This run uses the ASAP7 PDK with modified .lib files. The gates' delay, capacitance and power values were changed, so the results differ from those of the original ASAP7. The other PDK files (.lef, .gds, wire RC) are unchanged.

--- config.mk ---
export PLATFORM = asap7
export DESIGN_NAME = int2flt_seq
export DESIGN_NICKNAME = d
export VERILOG_FILES = /design/src/rtl/int2flt_seq.sv
export SDC_FILE = /design/constraint.sdc
export NUM_CORES = 1
export LEC_CHECK = 0
export BUFFER_PORTS_ARGS = -buffer_cell BUFx2_ASAP7_75t_R
export CORE_AREA = 2 2 8.8 15.7
export CORNER = WC
export CTS_CLUSTER_DIAMETER = 50
export CTS_CLUSTER_SIZE = 28
export DETAILED_ROUTE_END_ITERATION = 10
export DIE_AREA = 0 0 10.8 17.7
export PLACE_DENSITY = 0.72
export RECOVER_POWER = 100
export SLEW_MARGIN = 20
export SYNTH_ARGS = -nofsm -noshare
export SYNTH_HDL_FRONTEND = slang
export SYNTH_SLANG_ARGS = --single-unit
export WC_NLDM_LIB_FILES = /design/modified/asap7sc7p5t_AO_RVT_SS_nldm_211120.lib /design/modified/asap7sc7p5t_INVBUF_RVT_SS_nldm_220122.lib /design/modified/asap7sc7p5t_OA_RVT_SS_nldm_211120.lib /design/modified/asap7sc7p5t_SIMPLE_RVT_SS_nldm_211120.lib /design/modified/asap7sc7p5t_SEQ_RVT_SS_nldm_220123.lib
--- constraint.sdc ---
# times in ps, capacitances in fF
create_clock -name clk -period 320 [get_ports clk]
set_input_delay 0 -clock clk [delete_from_list [all_inputs] [get_ports clk]]
set_output_delay 0 -clock clk [all_outputs]
set_load 3 [all_outputs]
--- src/rtl/int2flt_seq.sv ---
// int2flt_seq -- multi-cycle signed integer to floating-point converter.
//
// Converts a two's-complement INT_W-bit integer into a {sign, biased
// exponent, mantissa} float (hidden leading 1). It uses one normalising
// shift per cycle, so latency depends on the operand's leading-zero count.
//
// Optional feature macro: INT2FLT_ROUND_EN
//   defined   -> round-to-nearest-even on the bits dropped below the mantissa
//   undefined -> truncation (guard/sticky ignored, no carry path)
//
// Ports:
//   clk      in   rising-edge clock
//   rst      in   asynchronous, active-low reset
//   start    in   conversion request, honoured only while idle
//   int_in   in   [INT_W-1:0] signed operand, captured when start is accepted
//   busy     out  high whenever a conversion is in flight (any state but IDLE)
//   done     out  one-cycle pulse: flt_out holds a fresh result
//   flt_out  out  [EXP_W+MAN_W:0] {sign, exponent, mantissa}, held between results
module int2flt_seq #(
  parameter int INT_W = 16,
  parameter int EXP_W = 5,
  parameter int MAN_W = 10
) (
  input  logic               clk,
  input  logic               rst,
  input  logic               start,
  input  logic [INT_W-1:0]   int_in,
  output logic               busy,
  output logic               done,
  output logic [EXP_W+MAN_W:0] flt_out
);

  localparam int BIAS = (1 << (EXP_W - 1)) - 1;
  localparam logic [EXP_W-1:0] EXP_TOP = EXP_W'(INT_W - 1 + BIAS);

  // The largest reachable exponent must stay below the all-ones (inf/NaN)
  // code. A rounding carry can only occur for magnitudes below 2^(INT_W-1),
  // so the largest reachable exponent is exactly INT_W-1+bias.
  generate
    if (INT_W + BIAS > (1 << EXP_W) - 1) begin : g_bad_params
      $error("int2flt_seq: INT_W=%0d cannot be represented finitely with EXP_W=%0d",
             INT_W, EXP_W);
    end
  endgenerate

  typedef enum logic [2:0] {IDLE, ABS, NORM, ROUND, DONE} state_t;

  state_t             state_reg;
  logic [INT_W-1:0]   int_reg;
  logic               sign_reg;
  logic [INT_W-1:0]   mag_reg;
  logic [EXP_W-1:0]   exp_reg;

  // Mantissa field taken from below the leading 1 (which sits at the MSB
  // once NORM has finished).
  logic [MAN_W-1:0]   man_trunc;
`ifdef INT2FLT_ROUND_EN
  logic               guard_bit;
  logic               sticky_bit;
`endif

  generate
    if (MAN_W >= INT_W - 1) begin : g_pad
      // Every significant bit fits: left-align and zero-fill, nothing to round.
      assign man_trunc = MAN_W'(mag_reg[INT_W-2:0]) << (MAN_W - INT_W + 1);
`ifdef INT2FLT_ROUND_EN
      assign guard_bit  = 1'b0;
      assign sticky_bit = 1'b0;
`endif
    end else begin : g_cut
      assign man_trunc = mag_reg[INT_W-2 -: MAN_W];
`ifdef INT2FLT_ROUND_EN
      assign guard_bit = mag_reg[INT_W-2-MAN_W];
      if (INT_W - 2 - MAN_W > 0) begin : g_sticky
        assign sticky_bit = |mag_reg[INT_W-3-MAN_W:0];
      end else begin : g_no_sticky
        assign sticky_bit = 1'b0;
      end
`endif
    end
  endgenerate

  logic [MAN_W-1:0]   man_final;
  logic [EXP_W-1:0]   exp_final;

`ifdef INT2FLT_ROUND_EN
  logic [MAN_W:0]     man_sum;
  // Round up on guard when above half (sticky) or at a tie with an odd LSB.
  // A carry out leaves the low MAN_W bits at zero, which is the cleared
  // mantissa; the exponent absorbs the carry.
  assign man_sum   = {1'b0, man_trunc}
                   + {{MAN_W{1'b0}}, guard_bit & (sticky_bit | man_trunc[0])};
  assign man_final = man_sum[MAN_W-1:0];
  assign exp_final = exp_reg + {{(EXP_W-1){1'b0}}, man_sum[MAN_W]};
`else
  assign man_final = man_trunc;
  assign exp_final = exp_reg;
`endif

  always_ff @(posedge clk or negedge rst) begin
    if (!rst) begin
      state_reg <= IDLE;
      int_reg   <= '0;
      sign_reg  <= 1'b0;
      mag_reg   <= '0;
      exp_reg   <= '0;
      busy      <= 1'b0;
      done      <= 1'b0;
      flt_out   <= '0;
    end else begin
      done <= 1'b0;
      case (state_reg)
        IDLE: begin
          if (start) begin
            int_reg   <= int_in;
            busy      <= 1'b1;
            state_reg <= ABS;
          end
        end
        ABS: begin
          sign_reg <= int_reg[INT_W-1];
          // Negating in INT_W bits maps the most negative value onto
          // 2^(INT_W-1), which is exactly its magnitude as unsigned.
          mag_reg  <= int_reg[INT_W-1] ? -int_reg : int_reg;
          exp_reg  <= EXP_TOP;
          if (int_reg == '0) begin
            flt_out   <= '0;
            done      <= 1'b1;
            state_reg <= DONE;
          end else begin
            state_reg <= NORM;
          end
        end
        NORM: begin
          if (mag_reg[INT_W-1]) begin
            state_reg <= ROUND;
          end else begin
            mag_reg <= mag_reg << 1;
            exp_reg <= exp_reg - 1'b1;
          end
        end
        ROUND: begin
          flt_out   <= {sign_reg, exp_final, man_final};
          done      <= 1'b1;
          state_reg <= DONE;
        end
        DONE: begin
          busy      <= 1'b0;
          state_reg <= IDLE;
        end
        default: begin
          busy      <= 1'b0;
          state_reg <= IDLE;
        end
      endcase
    end
  end

endmodule

--- asap7_excerpts/config.mk ---
# Some lines of asap7/config.mk
# The design's config.mk overrides what is set with ?=.
export DONT_USE_CELLS          = *x1p*_ASAP7* *xp*_ASAP7*
export DONT_USE_CELLS          += SDF* ICG*
export MIN_ROUTING_LAYER       ?= M2
export MIN_CLK_ROUTING_LAYER   ?= M4
export MAX_ROUTING_LAYER       ?= M7
--- asap7_excerpts/tech.lef ---
# Some lines of asap7/lef/asap7_tech_1x_201209.lef
LAYER M1
  TYPE ROUTING ;
  DIRECTION VERTICAL ;
  PITCH 0.036 ;
  WIDTH 0.018 ;
END M1
LAYER M2
  TYPE ROUTING ;
  DIRECTION HORIZONTAL ;
  WIDTH 0.018 ;
  PITCH 0.045 0.036 ;
END M2
LAYER M3
  TYPE ROUTING ;
  DIRECTION VERTICAL ;
  PITCH 0.036 ;
  WIDTH 0.018 ;
END M3
LAYER M4
  TYPE ROUTING ;
  DIRECTION HORIZONTAL ;
  PITCH 0.048 ;
  WIDTH 0.024 ;
END M4
LAYER M5
  TYPE ROUTING ;
  DIRECTION VERTICAL ;
  PITCH 0.048 ;
  WIDTH 0.024 ;
END M5
LAYER M6
  TYPE ROUTING ;
  DIRECTION HORIZONTAL ;
  PITCH 0.064 ;
  WIDTH 0.032 ;
END M6
LAYER M7
  TYPE ROUTING ;
  DIRECTION VERTICAL ;
  PITCH 0.064 ;
  WIDTH 0.032 ;
  TYPE ROUTING ;
  DIRECTION VERTICAL ;
END M7
# Some lines of asap7/lef/asap7sc7p5t_28_R_1x_220121a.lef
SITE asap7sc7p5t
  CLASS CORE ;
  SIZE 0.054 BY 0.270 ;
END asap7sc7p5t
--- asap7_excerpts/setRC.tcl ---
# Some lines of asap7/setRC.tcl
# Resistance in kohm and capacitance in fF, per um of wire. Final timing uses extracted values instead.
set_layer_rc -layer M2 -resistance 4.62311E-02 -capacitance 1.84542E-01
set_layer_rc -layer M3 -resistance 3.63251E-02 -capacitance 1.53955E-01
set_layer_rc -layer M4 -resistance 2.03083E-02 -capacitance 1.89434E-01
set_layer_rc -layer M5 -resistance 1.93005E-02 -capacitance 1.71593E-01
set_layer_rc -layer M6 -resistance 1.18619E-02 -capacitance 1.76146E-01
set_layer_rc -layer M7 -resistance 1.25311E-02 -capacitance 1.47030E-01
set_wire_rc -signal -resistance 3.23151E-02 -capacitance 1.73323E-01
set_wire_rc -clock -resistance 5.13971E-02 -capacitance 1.44549E-01
--- asap7_excerpts/modified/cells.lib ---
/* modified .lib (not the original values) */
/* An excerpt, not the whole library; the values are the modified ones that the flow read. It holds,
   for a selection of cell families, the type with the most total area after synthesis. It also
   covers part of the worst setup path after layout. Some of that path's arcs have their delay
   table, with only the index points near the path's slews and loads. Of an arc's conditions, only
   those that set its delay on the path are kept. The other tables are samples, cut to their first
   index points. All files have the units and conditions of the first. Everything else is left out.
   */
/* /design/modified/asap7sc7p5t_AO_RVT_SS_nldm_211120.lib (modified) */
library (asap7sc7p5t_AO_RVT_SS_nldm_211120) {
  delay_model : table_lookup;
  capacitive_load_unit (1,ff);
  leakage_power_unit : "1pW";
  time_unit : "1ps";
  voltage_unit : "1V";
  input_threshold_pct_fall : 50;
  input_threshold_pct_rise : 50;
  nom_voltage : 0.63;
  output_threshold_pct_fall : 50;
  output_threshold_pct_rise : 50;
  slew_lower_threshold_pct_fall : 10;
  slew_lower_threshold_pct_rise : 10;
  slew_upper_threshold_pct_fall : 90;
  slew_upper_threshold_pct_rise : 90;
  lu_table_template (delay_template_7x7_x1) {
    variable_1 : input_net_transition;
    variable_2 : total_output_net_capacitance;
  }
  power_lut_template (power_template_7x7_x1) {
    variable_1 : input_transition_time;
    variable_2 : total_output_net_capacitance;
  }
  cell (AO21x1_ASAP7_75t_R) {
    area : 0.08748;
    leakage_power () {
      value : 3015.63;
    }
    pin (Y) {
      direction : output;
      function : "(A1 * A2) + (B)";
      timing () {
        related_pin : "B";
        timing_sense : positive_unate;
        timing_type : combinational;
        when : "(!A1 * A2)";
        cell_rise (delay_template_7x7_x1) {
          index_1 ("5, 10, 20");
          index_2 ("0.72, 1.44");
          values ( \
            "12.7753, 15.9938", \
            "13.963, 17.166", \
            "16.2523, 19.4524" \
          );
        }
      }
      internal_power () {
        related_pin : "B";
        when : "(!A1 * !A2)";
        rise_power (power_template_7x7_x1) {
          index_1 ("5, 10");
          index_2 ("0.72, 1.44");
          values ( \
            "0.0908241, 0.0938036", \
            "0.0881933, 0.091288" \
          );
        }
      }
    }
    pin (A1) {
      direction : input;
      capacitance : 0.473346;
    }
    pin (A2) {
      direction : input;
      capacitance : 0.485992;
    }
    pin (B) {
      direction : input;
      capacitance : 0.48681;
    }
  }
}
/* /design/modified/asap7sc7p5t_INVBUF_RVT_SS_nldm_220122.lib (modified) */
library (asap7sc7p5t_INVBUF_RVT_SS_nldm_211120) {
  lu_table_template (delay_template_7x7_x1) {
    variable_1 : input_net_transition;
    variable_2 : total_output_net_capacitance;
  }
  cell (BUFx2_ASAP7_75t_R) {
    area : 0.0729;
    leakage_power () {
      value : 4148.98;
    }
    pin (Y) {
      direction : output;
      function : "A";
    }
    pin (A) {
      direction : input;
      capacitance : 0.572345;
    }
  }
  cell (BUFx3_ASAP7_75t_R) {
    area : 0.08748;
    pin (Y) {
      direction : output;
      function : "A";
      timing () {
        related_pin : "A";
        timing_sense : positive_unate;
        timing_type : combinational;
        cell_fall (delay_template_7x7_x1) {
          index_1 ("10, 20, 40, 80");
          index_2 ("1.44, 2.88, 5.76, 11.52, 23.04");
          values ( \
            "21.9386, 24.7494, 29.4308, 37.7245, 53.4447", \
            "24.9717, 27.7853, 32.4782, 40.7788, 56.5113", \
            "30.7425, 33.5347, 38.2453, 46.5425, 62.1629", \
            "39.5361, 42.5961, 47.5129, 55.9955, 71.7072" \
          );
        }
      }
    }
    pin (A) {
      direction : input;
      capacitance : 0.664109;
    }
  }
  cell (INVx1_ASAP7_75t_R) {
    area : 0.04374;
    leakage_power () {
      value : 1032.45;
    }
    pin (Y) {
      direction : output;
      function : "!A";
      timing () {
        related_pin : "A";
        timing_sense : negative_unate;
        timing_type : combinational;
        cell_rise (delay_template_7x7_x1) {
          index_1 ("5, 10");
          index_2 ("0.72, 1.44, 2.88");
          values ( \
            "7.15394, 10.5288, 17.1927", \
            "8.42796, 11.8261, 18.4976" \
          );
        }
      }
    }
    pin (A) {
      direction : input;
      capacitance : 0.607704;
    }
  }
}
/* /design/modified/asap7sc7p5t_OA_RVT_SS_nldm_211120.lib (modified) */
library (asap7sc7p5t_OA_RVT_SS_nldm_211120) {
  lu_table_template (delay_template_7x7_x1) {
    variable_1 : input_net_transition;
    variable_2 : total_output_net_capacitance;
  }
  power_lut_template (power_template_7x7_x1) {
    variable_1 : input_transition_time;
    variable_2 : total_output_net_capacitance;
  }
  cell (OAI22x1_ASAP7_75t_R) {
    area : 0.1458;
    leakage_power () {
      value : 6841.93;
    }
    pin (Y) {
      direction : output;
      function : "(!A1 * !A2) + (!B1 * !B2)";
      timing () {
        related_pin : "A1";
        timing_sense : negative_unate;
        timing_type : combinational;
        cell_rise (delay_template_7x7_x1) {
          index_1 ("5, 10");
          index_2 ("0.72, 1.44, 2.88");
          values ( \
            "9.6498, 12.636, 18.4849", \
            "10.3975, 13.4162, 19.3085" \
          );
        }
      }
      internal_power () {
        related_pin : "B2";
        when : "(!A1 * A2 * !B1)";
        rise_power (power_template_7x7_x1) {
          index_1 ("5, 10");
          index_2 ("0.72, 1.44");
          values ( \
            "0.29343, 0.29436", \
            "0.289852, 0.290327" \
          );
        }
      }
    }
    pin (A1) {
      direction : input;
      capacitance : 0.848281;
    }
    pin (A2) {
      direction : input;
      capacitance : 0.967319;
    }
    pin (B1) {
      direction : input;
      capacitance : 0.77415;
    }
    pin (B2) {
      direction : input;
      capacitance : 0.893084;
    }
  }
}
/* /design/modified/asap7sc7p5t_SIMPLE_RVT_SS_nldm_211120.lib (modified) */
library (asap7sc7p5t_SIMPLE_RVT_SS_nldm_211120) {
  lu_table_template (delay_template_7x7_x1) {
    variable_1 : input_net_transition;
    variable_2 : total_output_net_capacitance;
  }
  cell (AND2x2_ASAP7_75t_R) {
    area : 0.08748;
    leakage_power () {
      value : 4494.34;
    }
    pin (Y) {
      direction : output;
      function : "(A * B)";
      timing () {
        related_pin : "B";
        timing_sense : positive_unate;
        timing_type : combinational;
        cell_fall (delay_template_7x7_x1) {
          index_1 ("10, 20");
          index_2 ("5.76, 11.52");
          values ( \
            "31.6696, 42.4128", \
            "34.3269, 45.0732" \
          );
        }
      }
    }
    pin (A) {
      direction : input;
      capacitance : 0.362472;
    }
    pin (B) {
      direction : input;
      capacitance : 0.397214;
    }
  }
  cell (NAND2x1_ASAP7_75t_R) {
    area : 0.08748;
    leakage_power () {
      value : 1948.01;
    }
    pin (Y) {
      direction : output;
      function : "(!A) + (!B)";
      timing () {
        related_pin : "A";
        timing_sense : negative_unate;
        timing_type : combinational;
        cell_rise (delay_template_7x7_x1) {
          index_1 ("5, 10");
          index_2 ("0.72, 1.44, 2.88");
          values ( \
            "13.8885, 18.2924, 26.9145", \
            "15.414, 19.8557, 28.5137" \
          );
        }
      }
    }
    pin (A) {
      direction : input;
      capacitance : 0.897152;
    }
    pin (B) {
      direction : input;
      capacitance : 0.896711;
    }
  }
  cell (NOR2x1_ASAP7_75t_R) {
    area : 0.08748;
    leakage_power () {
      value : 3408.38;
    }
    pin (Y) {
      direction : output;
      function : "(!A * !B)";
      timing () {
        related_pin : "B";
        timing_sense : negative_unate;
        timing_type : combinational;
        cell_rise (delay_template_7x7_x1) {
          index_1 ("20, 40, 80");
          index_2 ("0.72, 1.44");
          values ( \
            "12.8808, 16.5727", \
            "15.9847, 20.9523", \
            "19.8247, 26.3582" \
          );
        }
      }
    }
    pin (A) {
      direction : input;
      capacitance : 0.930803;
    }
    pin (B) {
      direction : input;
      capacitance : 0.946097;
    }
  }
  cell (OR3x1_ASAP7_75t_R) {
    area : 0.08748;
    leakage_power () {
      value : 1646.38;
    }
    pin (Y) {
      direction : output;
      function : "(A) + (B) + (C)";
      timing () {
        related_pin : "A";
        timing_sense : positive_unate;
        timing_type : combinational;
        cell_rise (delay_template_7x7_x1) {
          index_1 ("5, 10, 20");
          index_2 ("0.72, 1.44, 2.88");
          values ( \
            "18.4808, 23.1626, 32.134", \
            "20.1562, 24.861, 33.8747", \
            "23.4973, 28.1772, 37.0884" \
          );
        }
      }
    }
    pin (A) {
      direction : input;
      capacitance : 0.483278;
    }
    pin (B) {
      direction : input;
      capacitance : 0.449595;
    }
    pin (C) {
      direction : input;
      capacitance : 0.450053;
    }
  }
  cell (TIEHIx1_ASAP7_75t_R) {
    area : 0.04374;
    leakage_power () {
      value : 1.67021;
    }
    pin (H) {
      direction : output;
      function : "1";
    }
  }
  cell (XNOR2x2_ASAP7_75t_R) {
    area : 0.16038;
    leakage_power () {
      value : 5411.93;
    }
    pin (Y) {
      direction : output;
      function : "(A * B) + (!A * !B)";
      timing () {
        related_pin : "A";
        timing_sense : positive_unate;
        timing_type : combinational;
        when : "B";
        cell_rise (delay_template_7x7_x1) {
          index_1 ("5, 10");
          index_2 ("1.44, 2.88");
          values ( \
            "20.6246, 24.4308", \
            "21.4805, 25.2881" \
          );
        }
      }
    }
    pin (A) {
      direction : input;
      capacitance : 0.839038;
    }
    pin (B) {
      direction : input;
      capacitance : 0.798676;
    }
  }
}
/* /design/modified/asap7sc7p5t_SEQ_RVT_SS_nldm_220123.lib (modified) */
library (asap7sc7p5t_SEQ_RVT_SS_nldm_220123) {
  lu_table_template (delay_template_7x7) {
    variable_1 : input_net_transition;
    variable_2 : total_output_net_capacitance;
  }
  power_lut_template (passive_power_template_7x1) {
    variable_1 : input_transition_time;
  }
  cell (DFFASRHQNx1_ASAP7_75t_R) {
    area : 0.37908;
    leakage_power () {
      value : 10811.9;
    }
    pin (QN) {
      direction : output;
      function : "IQN";
      timing () {
        related_pin : "CLK";
        timing_sense : non_unate;
        timing_type : rising_edge;
        cell_fall (delay_template_7x7) {
          index_1 ("20, 40, 80");
          index_2 ("1.44, 2.88, 5.76, 11.52");
          values ( \
            "79.9929, 91.9237, 109.182, 136.634", \
            "85.7926, 97.7315, 114.978, 142.46", \
            "95.0762, 107.016, 124.28, 151.766" \
          );
        }
      }
    }
    pin (CLK) {
      direction : input;
      capacitance : 0.368885;
      internal_power () {
        when : "(!D * !RESETN * !SETN * !QN)";
        rise_power (passive_power_template_7x1) {
          index_1 ("5, 10");
          values ( \
            "0.267458, 0.265477" \
          );
        }
      }
    }
    pin (D) {
      direction : input;
      capacitance : 0.448639;
    }
    pin (RESETN) {
      direction : input;
      capacitance : 0.598421;
    }
    pin (SETN) {
      direction : input;
      capacitance : 0.872448;
    }
    ff (IQN,IQNN) {
      clear : "!SETN";
      clocked_on : "CLK";
      next_state : "!D";
      preset : "!RESETN";
    }
  }
}
(results with the modified .lib)
Word-level counts from Yosys, hierarchy flattened. Index checks and enable logic that the tools add are counted.

Bitwise operators: 1. Eq/ne operators: 7. $add $sub $neg: 2. Reductions and logical operators: 10. Multiplexer cells: 15.

Operator list (count): one-hot mux 16 bit (2 select lines) (2); 2-to-1 mux 16 bit (3); zero test 16 bit (1); negation 16 bit (1); one-hot mux 3 bit (4 select lines) (1); one-hot mux 5 bit (2 select lines) (1); AND reduction 2 bit (5); 2-to-1 mux 3 bit (3); inequality test 2 bit (second input constant) (4); == test 3 x 2 -> 1 bit (second input constant) (2); 2-to-1 mux 5 bit (1); subtractor 5 x 1 -> 5 bit (second input constant) (1); one-hot mux 1 bit (2 select lines) (2); nonzero test 2 bit (2); == test 3 x 1 -> 1 bit (second input constant) (1); zero test 3 bit (1); OR reduction 3 bit (1); 2-to-1 mux 1 bit (2); NOT 1 bit (1).

Output and inout port bits: 18. Word-level logic and storage cells: 44. Register bits: 59. Bits of input ports: 19.

Longest topological paths before layout.
Word-level depth: 4. Gate-level depth with buffers: 8. Depth with buffers taken out: 5.

Least setup slack after synthesis. Ideal clock, no wire load.

Kind: reg-to-reg. From: reg int_reg[0]. To: reg flt_out[5]. Cell stages (with the launch flop): 9. Data required time: 289.4 ps. Path buffers: 3. Library setup time: 30.6 ps. Arrival: 287.3 ps. Path slack: 2.1 ps. Period minus slack after synthesis: 317.9 ps. Cell sequence: DFFASRHQNx1 -> AND4x1 -> BUFx3 -> AND2x4 -> NAND3x2 -> AOI211x1 -> BUFx6f -> BUFx12f -> OAI22x1.

Word-level cells in the longest chain between the ends: 3.

RTL lines: start, declared (line 49) `logic [INT_W-1:0] int_reg;`; start signal, assigned (line 115) `int_reg <= int_in;`; zero test 16 bit (line 126) `if (int_reg == '0) begin`; inequality test 2 bit (no source line); AND reduction 2 bit (no source line); end signal, assigned (line 143) `flt_out <= {sign_reg, exp_final, man_final};`; end, declared (line 30) `output logic [EXP_W+MAN_W:0] flt_out`.

Every way passes these cells. A chain may end at the register's enable or synchronous reset.

Final worst setup path.
From: reg state_reg[1]. To: reg int_reg[14].

Word-level cells in the longest chain between the ends: 2.

RTL lines: start, declared (line 48) `state_t state_reg;`; start signal, assigned (line 102) `state_reg <= IDLE;`; start signal, assigned (line 117) `state_reg <= ABS;`; start signal, assigned (line 129) `state_reg <= DONE;`; zero test 3 bit (line 112) `case (state_reg)`; AND reduction 2 bit (no source line).

Every way passes these cells.

Use of the excerpt's cells after synthesis.
Instances and area: DFFASRHQNx1 (count 59, area 22.366 µm²); AO21x1 (count 37, area 3.237 µm²); OAI22x1 (count 19, area 2.770 µm²); NOR2x1 (count 24, area 2.100 µm²); INVx1 (count 33, area 1.443 µm²); AND2x2 (count 12, area 1.050 µm²); XNOR2x2 (count 6, area 0.962 µm²); BUFx2 (count 11, area 0.802 µm²); OR3x1 (count 8, area 0.700 µm²); NAND2x1 (count 5, area 0.437 µm²); BUFx3 (count 2, area 0.175 µm²); TIEHIx1 (count 1, area 0.044 µm²); types not in the excerpt (20) (count 66, area 8.223 µm²); total (count 283, area 44.309 µm²).

Worst setup path after layout, arc by arc. With extracted wires. A load is pins plus wire; the timer also models wire resistance, so a delay can differ from the table's value at that load.

Kind: reg-to-reg. Clock arrival at the launching flip-flop: 72.9 ps.

Arc by arc: DFFASRHQNx1 (arc CLK -> QN, edge in and out rise -> fall, input wire delay 0.0 ps, slew at the input 24.4 ps, fanout 6, output load 3.41 fF, arc delay 96.3 ps); BUFx3 (arc A -> Y, edge in and out fall -> fall, input wire delay 0.3 ps, slew at the input 55.5 ps, fanout 4, output load 2.69 fF, arc delay 36.5 ps); AND2x2 (arc A -> Y, edge in and out fall -> fall, input wire delay 0.3 ps, slew at the input 15.1 ps, fanout 3, output load 1.79 fF, arc delay 25.4 ps); AND2x2 (arc B -> Y, edge in and out fall -> fall, input wire delay 0.1 ps, slew at the input 12.8 ps, fanout 6, output load 8.05 fF, arc delay 35.8 ps); BUFx3 (arc A -> Y, edge in and out fall -> fall, input wire delay 1.1 ps, slew at the input 37.7 ps, fanout 8, output load 6.71 fF, arc delay 38.4 ps); NOR2x1 (arc B -> Y, edge in and out fall -> rise, input wire delay 1.2 ps, slew at the input 26.3 ps, fanout 1, output load 0.95 fF, arc delay 15.1 ps); AO21x1 (arc B -> Y, edge in and out rise -> rise, input wire delay 0.1 ps, slew at the input 19.9 ps, fanout 1, output load 0.68 fF, arc delay 16.1 ps); BUFx2 (arc A -> Y, edge in and out rise -> rise, input wire delay 0.1 ps, slew at the input 11.1 ps, fanout 1, output load 0.55 fF, arc delay 19.4 ps).

Arrival: 359.2 ps. Data required time: 366.6 ps. Path slack: 7.4 ps.

(results with the modified .lib)
==> flow_metrics.env <==
export IMPL_vias=3218
export IMPL_core_area_um2=90.4
export IMPL_cellPowerDensity_nw_per_um2=20800
export IMPL_place_area_um2=52.5
export IMPL_diodes=0
export IMPL_grt_max_degree=50
export IMPL_fin_crit_sh_pct=97.7
export IMPL_yosysTopAreaCellShare_pct=50.5
export IMPL_max_stage_delay_ps=96
export IMPL_max_freq_mhz=3200
export IMPL_dieArea_um2=191
export IMPL_path_max_fanout=8
export IMPL_ys_seq_area_share_pct=50.5
export IMPL_mappedNetlistArea_um2=44.3
export IMPL_final_hold_viol_count=0
export IMPL_pre_cts_slack_ps=11.7
export IMPL_cts_tree="done"
export IMPL_route_detailed_drc=0
export IMPL_gr_total_overflow=0
export IMPL_crit_required_ps=367
export IMPL_dp_hpwl_um=643
export IMPL_drtIter0Drc=76
export IMPL_clock_path_buffers=2
export IMPL_routabilityCongestion=0.514
export IMPL_cp_cell_sequence="BUFx3, AND2x2, AND2x2, BUFx3, NOR2x1, AO21x1, BUFx2"
export IMPL_die_w_um=10.8
export IMPL_slew_violations=0
export IMPL_cap_violations=0
export IMPL_clock_latency_ps=74
export IMPL_dr_pass1_iters=4
export IMPL_die_h_um=17.7
export IMPL_p_total_mw=1.21
export IMPL_drive_gt1_share_pct=35.5
export IMPL_period_needed_ps=313
export IMPL_slowest_stage="DFFASRHQNx1"
export IMPL_skew_ps=5.13
export IMPL_worstSetupPathType="reg2reg"
export IMPL_ys_warn_count=1
export IMPL_stdcell_area_um2=58.0
export IMPL_synth_area_leaders="DFFASRHQNx1 50%, AO21x1 7.3%, OAI22x1 6.3%, NOR2x1 4.7%, INVx1 3.3%"
export IMPL_clkTransAtPathRegs_ps=25
export IMPL_grt_pass1_wl_um=1480
export IMPL_synth_seq_cells=59
export IMPL_rsz0062_at_grt="no"
export IMPL_fin_setup_tns_ps=0
export IMPL_holdWs_ps=2.71
export IMPL_relSlewSlack_pct=24.6
export IMPL_worstHoldPathType="in2async"
export IMPL_grt_pass1_vias=3125
export IMPL_cts_sinks=59
export IMPL_htreeDepth=3
export IMPL_start_kind="register"
export IMPL_p_leak_nw=1190
export IMPL_drt_total_wl_um=902
export IMPL_initial_utilization_pct=49.0
export IMPL_peakVddDrop_v=0.00471
export IMPL_wl_per_cell_um=1.63
export IMPL_tightest_slew_ps=241
export IMPL_rows=50
export IMPL_setup_ws_ps=7.42
export IMPL_synth_area_per_cell_um2=0.157
export IMPL_synth_cell_types=32
export IMPL_synth_largest_area_cell="DFFASRHQNx1"
export IMPL_nets=467
export IMPL_outcome="finished, final reports clean"
export IMPL_layout_area_overhead_vs_synth_pct=31.0
export IMPL_ios=37
export IMPL_worstPathArrival_ps=359
export IMPL_endpoint_kind="register"
export IMPL_portBuffers=36
export IMPL_cts_buffers=9
export IMPL_viasPerCell=5.82
export IMPL_setup_viol_count_final=0
export IMPL_cts_root_buffer="BUFx4"
export IMPL_track_usage_pct=5.95
export IMPL_antenna_left=0
export IMPL_syn_inst=283
## where the power goes
part	internal, mW	switching (mW)
Combinational	0.345	0.257
Clock	0.110	0.0576
Sequential	0.368	0.0672
## per-layer routing
layer	part of all wire (%)	wire length (µm)	up-vias	GRT usage [%]
M1	-	-	1243	-
M2	33	295	1775	11.5
M3	57	510	170	13.3
M4	7.2	65	30	1.71
M5	3.5	32	0	2.16
M6	0	0	0	0
M7	0	0	-	0
## logic make-up after synthesis
kind of cell           synth area share [%]
XOR/XNOR                               3.26
AO/OA/AOI/OAI                          22.5
other                                0.0987
buffers and inverters                  7.44
flip-flops                             50.5
AND/OR/NAND/NOR                        16.2
## metrics by stage
| step | std cells | util (%) |
|---|---|---|
| 2_1_floorplan | 341 | - |
| 3_3_place_gp | 483 | 58.1 |
| 3_5_place_dp | 483 | 58.1 |
| 4_1_cts | 552 | 64.3 |
| 5_1_grt | 553 | 64.2 |
| 6_report | 553 | 64.2 |
## placed cells by master, fill, tap and decap left out, drive strengths merged, types with 3 or more instances in the layout
| cell | synthesis | final |
|---|---|---|
| NOR2 | 24 | 24 |
| OAI22 | 19 | 19 |
| AO21 | 37 | 37 |
| XNOR2 | 6 | 6 |
| AND3 | 10 | 10 |
| AND4 | 7 | 7 |
| AOI21 | 5 | 5 |
| OAI21 | 7 | 7 |
| AO32 | 5 | 5 |
| INV | 34 | 35 |
| TIEHI | 1 | 59 |
| OA21 | 6 | 6 |
| AND2 | 14 | 14 |
| DFFASRHQN | 59 | 59 |
| OR3 | 9 | 9 |
| AND5 | 3 | 3 |
| NAND2 | 6 | 6 |
| AOI22 | 5 | 5 |
| XOR2 | 3 | 3 |
| BUF | 17 | 128 |
## repair_timing
item / CTS / global route
hold buffers: 53 / 0
hold endpoints to repair: 28 / 0
endpoints found under the setup margin: 0 / 9
resized for setup: 0 / 3
setup buffers: 0 / 1
## final timing paths
| kind | startpoint | end | slack, ps | cells past startpoint |
|---|---|---|---|---|
| min | rst | flt_out[13]$_DFFE_PN0P_ | 3 | 5 |
| max | state_reg[1]$_DFFE_PN0P_ | int_reg[14]$_DFFE_PN0P_ | 7 | 7 |
| max in group asynchronous | rst | int_reg[14]$_DFFE_PN0P_ | 209 | 5 |
| max reg2reg | state_reg[1]$_DFFE_PN0P_ | int_reg[14]$_DFFE_PN0P_ | 7 | 7 |
| min reg2reg | flt_out[5]$_DFFE_PN0P_ | flt_out[5]$_DFFE_PN0P_ | 63 | 1 |
| min in group clk | start | state_reg[0]$_DFFE_PN0P_ | 3 | 5 |
## synthesized netlist by cell type
library cell / n
AND2x2: 12
AND2x4: 2
AND3x1: 10
AND4x1: 7
AND5x1: 3
AO21x1: 37
AO221x1: 1
AO32x1: 5
AOI211x1: 2
AOI21x1: 5
AOI22x1: 5
BUFx12f: 2
BUFx2: 11
BUFx3: 2
BUFx6f: 2
DFFASRHQNx1: 59
INVx1: 33
INVx2: 1
NAND2x1: 5
NAND2x2: 1
NAND3x2: 1
NOR2x1: 24
OA21x2: 6
OA22x2: 1
OAI21x1: 7
OAI22x1: 19
OR3x1: 8
OR3x4: 1
OR4x1: 1
TIEHIx1: 1
XNOR2x2: 6
XOR2x2: 3
## worst max-delay path, delay by kind of cell, from the launching register on
family / cells / cell delay, ps
AOI/OAI and AO/OA: 1 / 16
and+or+nand+nor: 3 / 76
buffers and inverters: 3 / 94
DFF: 1 / 96
## layout make-up
cell class | count | area [µm²]
multi-input cells | 172 | 18.4
repair buffers | 113 | 8.54
flip-flops and latches | 59 | 22.4
well taps | 100 | 2.92
tie cells | 59 | 2.58
clock buffers | 15 | 1.71
fillers | 471 | 32.4
inverters | 34 | 1.50
clock inverters | 1 | 0.0729
(Power assumes the default switching activity.)
